## src/rtl/debouncer_botao.sv

```systemverilog
// Push-button debouncer: N_SINC-stage synchronizer, then a confirm FSM that needs N_ESTAVEL equal samples.
// Latency: N_SINC+N_ESTAVEL edges from capture to registered level/pulse; no backpressure, pulses are single-cycle.
module debouncer_botao #(
  parameter int N_SINC    = 2,
  parameter int N_ESTAVEL = 4,
  parameter int W_CNT     = 8
) (
  input  logic             clock,
  input  logic             reset,
  input  logic             botao_in,
  output logic             botao_estavel,
  output logic             pulso_press,
  output logic             pulso_solta,
  output logic [W_CNT-1:0] contador_press
);

  localparam int W_C = ($clog2(N_ESTAVEL) < 1) ? 1 : $clog2(N_ESTAVEL);
  localparam logic [W_C-1:0] CNT_FIM = W_C'(N_ESTAVEL - 1);
  localparam logic [W_C-1:0] CNT_UM  = W_C'(1);

  typedef enum logic [1:0] {
    SOLTO       = 2'd0,
    CONF_PRESS  = 2'd1,
    PRESSIONADO = 2'd2,
    CONF_SOLTA  = 2'd3
  } estado_t;

  logic [N_SINC-1:0] sinc_q;
  logic              s;

  estado_t           estado_q, estado_d;
  logic [W_C-1:0]    cnt_q, cnt_d;
  logic              estavel_q, estavel_d;
  logic              press_q, press_d;
  logic              solta_q, solta_d;
  logic [W_CNT-1:0]  contador_q, contador_d;

  // botao_in is only ever sampled by the first flop of this chain.
  always_ff @(posedge clock or negedge reset) begin
    if (!reset) begin
      sinc_q <= '0;
    end else begin
      sinc_q <= {sinc_q[N_SINC-2:0], botao_in};
    end
  end

  assign s = sinc_q[N_SINC-1];

  always_ff @(posedge clock or negedge reset) begin
    if (!reset) begin
      estado_q   <= SOLTO;
      cnt_q      <= '0;
      estavel_q  <= 1'b0;
      press_q    <= 1'b0;
      solta_q    <= 1'b0;
      contador_q <= '0;
    end else begin
      estado_q   <= estado_d;
      cnt_q      <= cnt_d;
      estavel_q  <= estavel_d;
      press_q    <= press_d;
      solta_q    <= solta_d;
      contador_q <= contador_d;
    end
  end

  always_comb begin
    estado_d   = estado_q;
    cnt_d      = cnt_q;
    estavel_d  = estavel_q;
    press_d    = 1'b0;
    solta_d    = 1'b0;
    contador_d = contador_q;

    case (estado_q)
      SOLTO: begin
        if (s) begin
          estado_d = CONF_PRESS;
          cnt_d    = CNT_UM;
        end
      end

      CONF_PRESS: begin
        if (!s) begin
          estado_d = SOLTO;
          cnt_d    = '0;
        end else if (cnt_q == CNT_FIM) begin
          estado_d   = PRESSIONADO;
          cnt_d      = '0;
          estavel_d  = 1'b1;
          press_d    = 1'b1;
          contador_d = contador_q + W_CNT'(1);
        end else begin
          cnt_d = cnt_q + CNT_UM;
        end
      end

      PRESSIONADO: begin
        if (!s) begin
          estado_d = CONF_SOLTA;
          cnt_d    = CNT_UM;
        end
      end

      CONF_SOLTA: begin
        if (s) begin
          estado_d = PRESSIONADO;
          cnt_d    = '0;
        end else if (cnt_q == CNT_FIM) begin
          estado_d  = SOLTO;
          cnt_d     = '0;
          estavel_d = 1'b0;
          solta_d   = 1'b1;
        end else begin
          cnt_d = cnt_q + CNT_UM;
        end
      end

      default: begin
        estado_d = SOLTO;
        cnt_d    = '0;
      end
    endcase
  end

  assign botao_estavel  = estavel_q;
  assign pulso_press    = press_q;
  assign pulso_solta    = solta_q;
  assign contador_press = contador_q;

endmodule

```

## config.mk

```make
export PLATFORM = asap7
export DESIGN_NAME = debouncer_botao
export DESIGN_NICKNAME = d
export VERILOG_FILES = /design/src/rtl/debouncer_botao.sv
export SDC_FILE = /design/constraint.sdc
export NUM_CORES = 1
export LEC_CHECK = 0
export BUFFER_PORTS_ARGS = -buffer_cell BUFx2_ASAP7_75t_R
export CORE_UTILIZATION = 43
export CORNER = BC
export CTS_CLUSTER_DIAMETER = 20
export DETAILED_ROUTE_END_ITERATION = 7
export GPL_TIMING_DRIVEN = 0
export PLACE_DENSITY = 0.7
export SETUP_SLACK_MARGIN = 5.0
export SYNTH_ARGS = -nofsm -noshare
export SYNTH_HDL_FRONTEND = slang
export SYNTH_SLANG_ARGS = --single-unit
export TNS_END_PERCENT = 5
```

## constraint.sdc

```tcl
# times in ps, capacitances in fF
create_clock -name clock -period 130 [get_ports clock]
set_input_delay 6.5 -clock clock [delete_from_list [all_inputs] [get_ports clock]]
set_output_delay 6.5 -clock clock [all_outputs]
set_load 2 [all_outputs]
```

==> flow_summary.json, run 1 <==
{
  "gp_congestion": 0.481,
  "firstDrtPassIters": 1,
  "ys_top_cells_by_area": "DFFASRHQNx1 (54%), XNOR2x1 (10%), INVx1 (6.7%)",
  "path_delay_family": "simple AND/OR/NAND/NOR gates",
  "layout_min_cycle_time_ps": 149,
  "clock_latency_ps": 32,
  "synth_top_area_share_pct": 54.4,
  "finalSetupViolCount": 13,
  "r2r_setup_slack_ps": -19,
  "slew_viol_final": 0,
  "leakagePower_uw": 0.00804,
  "io_buffers": 13,
  "multi_input_area_um2": 4.34,
  "h-tree-depth": 1,
  "yosys.area_share.simple_pct": 16.9,
  "grt_max_degree": 18,
  "drc": 0,
  "diodes": 0,
  "syn_avg_cell_area_um2": 0.162,
  "crit_path_top_delay_cell": "DFFASRHQNx1",
  "min_path_type": "primary input to async pin",
  "synth_warnings": 1,
  "crit_fanout": 7,
  "wirelength_um": 196,
  "cts_max_path_buffers": 2,
  "final_core_util_pct": 60.2,
  "cts.sinks": 17,
  "yosysTopAreaCell": "DFFASRHQNx1",
  "dieWidth_um": 7.25,
  "grt_use_total_pct": 5.24,
  "grt_pass1_wl_um": 334,
  "powerDensity_nw_per_um2": 38000,
  "crit_required_ps": 149,
  "ir_worst_vdd_v": 0.0174,
  "num_vias": 782,
  "crit_chain": "OR3x1, BUFx6f, OR3x4, XNOR2x1",
  "fin_worst_skew_ps": 2.53,
  "hpwl_um": 137,
  "crit_buf_inv": 1,
  "maxClockFrequency_ghz": 6.72,
  "dp_cells": 140,
  "regArea_um2": 6.44,
  "globalRouteOverflowTotal": 0,
  "synth_comb_area_leader": "simple AND/OR/NAND/NOR gates",
  "outcome": "finished, violations left",
  "syn_inst": 73,
  "cap_violations": 0,
  "worst_pin_slew_ps": 55.4,
  "grt_pass1_vias": 758,
  "cts_buffers": 3,
  "crit_path_end_kind": "flip-flop",
  "period_share_pct": 114,
  "worst_slack_ps": -18.8,
  "synth-compound-area-share_pct": 5.42,
  "cts-root-buf": "BUFx2",
  "synthAdderAreaFrac_pct": 0,
  "critPathArrivalTime_ps": 168,
  "grt_setup_unrepaired": "yes",
  "clk_pin_slew_worst_paths_ps": 21,
  "core_area_um2": 26.6,
  "area_delta_synth_final_pct": 35.2,
  "crit_path_max_incr_delay_ps": 49,
  "pin_count": 14,
  "vias_per_cell": 5.05,
  "drive_gt1_share_pct": 41.0,
  "dieArea_um2": 52.5,
  "synth_xor_area_share_pct": 14.4,
  "die_y_um": 7.25,
  "finalNetCount": 121,
  "worst_setup_path_start_kind": "flip-flop",
  "cts_tree": "done",
  "synth_seq_cells": 17,
  "hold_viol": 0,
  "ys_seq_area_share_pct": 54.4,
  "wl_per_cell_um": 1.26,
  "synthDistinctLibCells": 19,
  "violations": "negative setup slack",
  "first_iter_violations": 0,
  "critPathKind": "flip-flop to flip-flop",
  "max_slew_margin_pct": 82.7,
  "ant_nets": 0,
  "initial_core_util_pct": 44.5,
  "finalSetupTns_ps": -180,
  "final.fill_count": 157,
  "num_rows": 19,
  "instances_no_fill": 155,
  "syn-cell-area_um2": 11.8
}
[layer usage]
metal | vias to the layer above | track usage, % | routed length (µm)
M7 | - | 0 | 0
M6 | 0 | 0 | 0
M5 | 0 | 2.91 | 9
M4 | 11 | 1.71 | 11
M3 | 30 | 11.3 | 103
M2 | 450 | 9.77 | 71
M1 | 291 | - | -
[path summary, 6_finish.rpt]
kind	from	to	cells after the start
max in group asynchronous	reset	sinc_q[0]	3
worst max-delay path	cnt_q[0]	contador_press[0]	4
worst min register to register	sinc_q[0]	sinc_q[1]	1
worst min-delay path	reset	contador_press[4]	3
worst max register to register	cnt_q[0]	contador_press[0]	4
min in group clock	botao_in	sinc_q[0]	4
[flip-flops by register name (all words and copies together), names as in the netlist]
register	flops
contador_press	8
cnt_q	2
estado_q	2
sinc_q	2
botao_estavel	1
pulso_press	1
pulso_solta	1
[worst reg2reg max path: stages (launching register included)]
cell and delay (ps):
DFFASRHQNx1 49, OR3x1 26, BUFx6f 16, OR3x4 34, XNOR2x1 10
[synthesized netlist by cell type, drive strengths merged]
library cell	number
OR4	4
DFFASRHQN	17
INV	18
AND2	1
OR3	5
OA21	4
OR5	5
XNOR2	8
NAND2	2
BUF	2
OR2	2
OAI21	2
TIEHI	1
XOR2	2
[cell usage in the layout (no fill, tap or decap), drive strengths merged]
cell type and n:
OR2 2, XNOR2 8, INV 18, OAI21 2
BUF 30, OA21 4, XOR2 2, OR5 5
OR3 5, DFFASRHQN 17, NAND2 2, TIEHI 17
OR4 4, AND2 1
[per-stage QoR]
stage | power (µW) | cell area [µm²] | hold WS, ps | setup slack, ps
after floorplan | 408 | 12.5 | -10.4 | -15.4
after global placement | 440 | 14.6 | 7.52 | -20.6
after detailed placement | 445 | 14.6 | 7.61 | -21.3
after CTS | 598 | 15.8 | 0.751 | -21.4
after global routing | 630 | 16.0 | 0.364 | -22.2
final | 609 | 16.0 | 0.626 | -18.8
[power breakdown]
group | total (µW) | switching (µW) | internal (µW) | leakage (µW)
Clock | 101 | 60.1 | 41.1 | 0.000174
Sequential | 230 | 35.4 | 195 | 0.00182
Combinational | 277 | 126 | 151 | 0.00605
Total | 609 | 222 | 387 | 0.00804
[area by class of cell]
type / instances / share of cell area (%)
tie cells: 17 / 4.64
well taps: 38 / 6.92
flip-flops and latches: 17 / 40.3
multi-input cells: 35 / 27.1
inverters: 18 / 5.46
plain buffers: 2 / 1.46
repair buffers: 24 / 12.3
clock buffers: 4 / 1.82
[cells by family (layout without fill, tap and decap cells)]
| logic type | Yosys count | count (layout) |
|---|---|---|
| DFF | 17 | 17 |
| and+or+nand+nor | 19 | 19 |
| buffers and inverters | 20 | 48 |
| xor gates and xnor gates | 10 | 10 |
| AOI/OAI and AO/OA | 6 | 6 |
| other | 1 | 17 |
[what timing repair did]
action	4_1_cts	5_1_grt
pin swaps	6	1
setup buffers	5	1
gates resized for setup	8	3
endpoints found under the setup margin	17	20
hold endpoints to repair	18	0
hold buffers	5	0
No activity file was read; power rests on OpenSTA's default activity.
==> run 2: changes to the inputs <==
--- a/config.mk
+++ b/config.mk
@@ -5,7 +5,7 @@
 export SDC_FILE = /design/constraint.sdc
 export NUM_CORES = 1
 export LEC_CHECK = 0
-export BUFFER_PORTS_ARGS = -buffer_cell BUFx2_ASAP7_75t_R
+export BUFFER_PORTS_ARGS = -buffer_cell BUFx4_ASAP7_75t_R
 export CORE_UTILIZATION = 43
 export CORNER = BC
 export CTS_CLUSTER_DIAMETER = 20
@@ -13,6 +13,7 @@
 export GPL_TIMING_DRIVEN = 0
 export PLACE_DENSITY = 0.7
 export SETUP_SLACK_MARGIN = 5.0
+export SKIP_CTS_REPAIR_TIMING = 1
 export SYNTH_ARGS = -nofsm -noshare
 export SYNTH_HDL_FRONTEND = slang
 export SYNTH_SLANG_ARGS = --single-unit
==> run 2 against run 1 <==
  * The run still ends with negative setup slack unresolved
  * Worst setup slack got worse by 3.8 ps
  * Final cell count is 1.3% lower
  * Critical path depth stayed put
  * Register-to-register slack worse by 4 ps
  * Utilization is 0.22 points higher
  * Maximum frequency shrank 2.5%
  * Global-route usage fell by 0.69 points
  * Via count shrank 4.5%
  * First-iteration DRC count grew 20
  * Sequential cell count unchanged
  * Clock power is essentially flat
==> flow_summary.json, run 2 (synthesis gave the netlist of run 1 again) <==
{
  "worst_pin_slew_ps": 55.3,
  "ant_nets": 0,
  "clk_pin_slew_worst_paths_ps": 21,
  "diodes": 0,
  "cap_violations": 0,
  "min_path_type": "primary input to async pin",
  "io_buffers": 13,
  "largest_reg_flops": 8,
  "grt_max_degree": 18,
  "wl_per_cell_um": 1.14,
  "final_core_util_pct": 60.4,
  "h-tree-depth": 1,
  "final_cell_mix": "DFFASRHQNx1 (17), TIEHIx1 (17), INVx1 (13), BUFx4 (13), BUFx2 (9)",
  "dieArea_um2": 52.5,
  "cts_max_path_buffers": 2,
  "worst_slack_ps": -22.6,
  "cts.sinks": 17,
  "grt_pass1_wl_um": 291,
  "finalNetCount": 119,
  "r2r_setup_slack_ps": -23,
  "layout_min_cycle_time_ps": 153,
  "worst_setup_path_start_kind": "flip-flop",
  "total_power_uw": 587,
  "wirelength_um": 175,
  "outcome": "finished, violations left",
  "critPathKind": "flip-flop to flip-flop",
  "die_y_um": 7.25,
  "grt_use_total_pct": 4.55,
  "crit_required_ps": 149,
  "wl_m3_um": 90,
  "cts_buffers": 3,
  "firstDrtPassIters": 2,
  "hpwl_um": 134,
  "violations": "negative setup slack",
  "first_iter_violations": 20,
  "pin_count": 14,
  "leakagePower_uw": 0.00807,
  "hold_ws_ps": 5.16,
  "globalRouteOverflowTotal": 0,
  "vias_per_cell": 4.88,
  "maxClockFrequency_ghz": 6.55,
  "hold_viol": 0,
  "cts-root-buf": "BUFx2",
  "num_rows": 19,
  "grt_pass1_vias": 682,
  "final.fill_count": 147,
  "fin_worst_skew_ps": 2.13,
  "drt-m2-wl_um": 63,
  "dp_slack_ps": -20.9,
  "crit_path_end_kind": "flip-flop",
  "finalSetupTns_ps": -207,
  "dieWidth_um": 7.25,
  "max_slew_margin_pct": 82.7,
  "period_share_pct": 117,
  "finalSetupViolCount": 14,
  "drc": 0,
  "crit_fanout": 9,
  "clock_latency_ps": 32,
  "slew_viol_final": 0,
  "critPathArrivalTime_ps": 171,
  "cts_tree": "done",
  "wl_m4_um": 13,
  "powerDensity_nw_per_um2": 36600,
  "drive_gt1_share_pct": 40.0,
  "num_vias": 747,
  "grt_setup_unrepaired": "yes",
  "area_delta_synth_final_pct": 35.7,
  "initial_core_util_pct": 44.5,
  "core_area_um2": 26.6,
  "ir_worst_vdd_v": 0.0144,
  "gp_congestion": 0.481
}
[run 2: worst paths after layout]
kind | startpoint | end | cells after the start
worst max-delay path | cnt_q[1] | contador_press[0] | 4
worst min-delay path | reset | contador_press[5] | 3
worst max register to register | cnt_q[1] | contador_press[0] | 4
worst min register to register | sinc_q[0] | sinc_q[1] | 1
max in group asynchronous | reset | sinc_q[0] | 3
min in group clock | botao_in | sinc_q[0] | 4
[run 2: layer usage]
| metal | GRT usage, % | vias up | part of all wire [%] |
|---|---|---|---|
| M6 | 0 | 0 | 0 |
| M5 | 2.74 | 0 | 4.6 |
| M3 | 9.56 | 33 | 51 |
| M2 | 8.53 | 416 | 36 |
| M7 | 0 | - | 0 |
| M4 | 1.54 | 9 | 7.4 |
| M1 | - | 289 | - |
[run 2: layout make-up]
| type | instances | area, µm² | share of cell area [%] |
|---|---|---|---|
| Buffer | 2 | 0.233 | 1.45 |
| Tap cell | 38 | 1.11 | 6.90 |
| Multi-Input combinational cell | 35 | 4.34 | 27.0 |
| Inverter | 18 | 0.860 | 5.35 |
| Clock buffer | 4 | 0.292 | 1.81 |
| Sequential cell | 17 | 6.44 | 40.1 |
| Tie cell | 17 | 0.744 | 4.63 |
| Timing Repair Buffer | 22 | 2.04 | 12.7 |
[run 2: critical path, stage by stage, from the launching register on]
cell and delay [ps]:
DFFASRHQNx1 52, OR3x1 27, BUFx6f 16, OR3x4 34, XNOR2x1 10
[run 2: power breakdown]
| group | internal [µW] | switching, µW | total, µW |
|---|---|---|---|
| combinational | 140 | 113 | 253 |
| clock | 41.1 | 59.0 | 100 |
| sequential | 195 | 39.8 | 235 |
[run 2: through the flow]
stage / area, µm² / std cells
final: 16.1 / 153
after detailed placement: 15.0 / 140
after floorplan: 12.5 / 89
after CTS: 15.3 / 144
after global placement: 15.0 / 140
after global routing: 16.1 / 153
==> run 3: changes to the inputs <==
--- a/config.mk
+++ b/config.mk
@@ -5,13 +5,15 @@
 export SDC_FILE = /design/constraint.sdc
 export NUM_CORES = 1
 export LEC_CHECK = 0
-export BUFFER_PORTS_ARGS = -buffer_cell BUFx4_ASAP7_75t_R
+export CAP_MARGIN = 15
 export CORE_UTILIZATION = 43
 export CORNER = BC
 export CTS_CLUSTER_DIAMETER = 20
 export DETAILED_ROUTE_END_ITERATION = 7
+export DONT_BUFFER_PORTS = 1
 export GPL_TIMING_DRIVEN = 0
-export PLACE_DENSITY = 0.7
+export PLACE_DENSITY = 0.65
+export REMOVE_ABC_BUFFERS = 1
 export SETUP_SLACK_MARGIN = 5.0
 export SKIP_CTS_REPAIR_TIMING = 1
 export SYNTH_ARGS = -nofsm -noshare
==> run 3 against run 2 <==
  * The run still ends with negative setup slack unresolved
  * Non-clock buffer count fell by 13
  * Power grew 0.87%
  * Clock-buffer cell count is the same
  * Worst hold slack worse by 5.0 ps
  * Sequential cell count stayed put
  * Worst setup slack got worse by 0.30 ps
  * Utilization is 4.8 points lower
  * Via count is 9.8% lower
  * Die area stayed put
  * Clock power grew 46%
  * Critical path type unchanged
  * Largest cell class unchanged
==> flow_summary.json, run 3 (synthesis gave the netlist of run 1 again) <==
{
  "r2r_setup_slack_ps": -23,
  "fin_worst_skew_ps": 3.20,
  "num_rows": 19,
  "grt_use_total_pct": 4.35,
  "final_core_util_pct": 55.6,
  "cts_buffers": 3,
  "finalSetupViolCount": 15,
  "path_delay_family": "simple AND/OR/NAND/NOR gates",
  "largest_reg_flops": 8,
  "cts.sinks": 17,
  "initial_core_util_pct": 44.5,
  "gp_congestion": 0.488,
  "ir_worst_vdd_v": 0.0163,
  "powerDensity_nw_per_um2": 40100,
  "core_area_um2": 26.6,
  "clk_pin_slew_worst_paths_ps": 23,
  "cts_tree": "done",
  "regArea_um2": 6.44,
  "num_vias": 674,
  "cts_max_path_buffers": 2,
  "cts-root-buf": "BUFx2",
  "crit_buf_inv": 0,
  "max_slew_margin_pct": 82.8,
  "globalRouteOverflowTotal": 0,
  "first_iter_violations": 16,
  "grt_setup_unrepaired": "yes",
  "slew_viol_final": 0,
  "drive_gt1_share_pct": 30.4,
  "h-tree-depth": 1,
  "crit_path_end_kind": "flip-flop",
  "hold_ws_ps": 0.162,
  "hpwl_um": 123,
  "vias_per_cell": 4.81,
  "multi_input_area_um2": 4.36,
  "critPathArrivalTime_ps": 172,
  "dp_slack_ps": -27.4,
  "worst_pin_slew_ps": 55.1,
  "violations": "negative setup slack",
  "min_path_type": "primary input to async pin",
  "final.fill_count": 151,
  "critPathKind": "flip-flop to flip-flop",
  "period_share_pct": 118,
  "cap_violations": 0,
  "pin_count": 14,
  "worst_slack_ps": -22.9,
  "wl_per_cell_um": 1.25,
  "ant_nets": 0,
  "dieWidth_um": 7.25,
  "firstDrtPassIters": 3,
  "crit_path_max_incr_delay_ps": 52,
  "crit_chain": "OR4x1, OR5x1, XNOR2x1",
  "worst_setup_path_start_kind": "flip-flop",
  "grt_pass1_wl_um": 278,
  "final_cell_mix": "DFFASRHQNx1 (17), TIEHIx1 (17), INVx1 (16)",
  "grt_max_degree": 18,
  "hold_viol": 0,
  "drc": 0,
  "crit_path_top_delay_cell": "DFFASRHQNx1",
  "crit_fanout": 5,
  "crit_required_ps": 149,
  "area_delta_synth_final_pct": 24.9,
  "leakagePower_uw": 0.00684,
  "dieArea_um2": 52.5,
  "diodes": 0,
  "io_buffers": 0,
  "clock_latency_ps": 33,
  "grt_pass1_vias": 629,
  "outcome": "finished, violations left",
  "finalNetCount": 106,
  "maxClockFrequency_ghz": 6.54,
  "die_y_um": 7.25,
  "wirelength_um": 175,
  "layout_min_cycle_time_ps": 153
}
run 3: worst reg2reg max path, stage delays in order, from the launching register on:
cell and delay (ps):
DFFASRHQNx1 52, OR4x1 37, OR5x1 39, XNOR2x1 11
run 3: report_power, final:
group          switching (µW)  internal [µW]
Combinational             103            106
Clock                    63.5           83.0
Sequential               42.5            195
Total                     209            384
run 3: layer usage:
metal	share of wire (%)	vias to the layer above	GRT usage, %	wire length (µm)
M2	34	371	8.58	59
M5	4.0	0	1.99	7
M1	-	263	-	-
M6	0	0	0	0
M3	51	31	8.88	89
M7	0	-	0	0
M4	10	9	1.95	18
run 3: area by class of cell:
class | count | share of cell area (%)
inverter | 18 | 5.52
multi-input combinational | 35 | 29.5
tap | 38 | 7.50
timing repair buffer | 11 | 5.82
sequential | 17 | 43.6
clock buffer | 4 | 3.06
tie | 17 | 5.03
run 3: path summary, 6_finish.rpt:
check,from,to,depth (start not counted)
worst min-delay path,reset,botao_estavel,3
worst min register to register,sinc_q[0],sinc_q[1],1
worst max register to register,contador_press[0],contador_press[4],3
min in group clock,botao_in,sinc_q[0],4
max in group asynchronous,reset,cnt_q[0],3
worst max-delay path,contador_press[0],contador_press[4],3
run 3: per-stage QoR:
stage / instances / TNS [ps] / instance area (µm²) / total power (µW)
2_1_floorplan: 87 / -161 / 12.3 / 402
3_3_place_gp: 125 / -235 / 13.4 / 416
3_5_place_dp: 125 / -241 / 13.4 / 418
4_1_cts: 129 / -290 / 13.9 / 563
5_1_grt: 140 / -288 / 14.8 / 611
6_report: 140 / -244 / 14.8 / 593
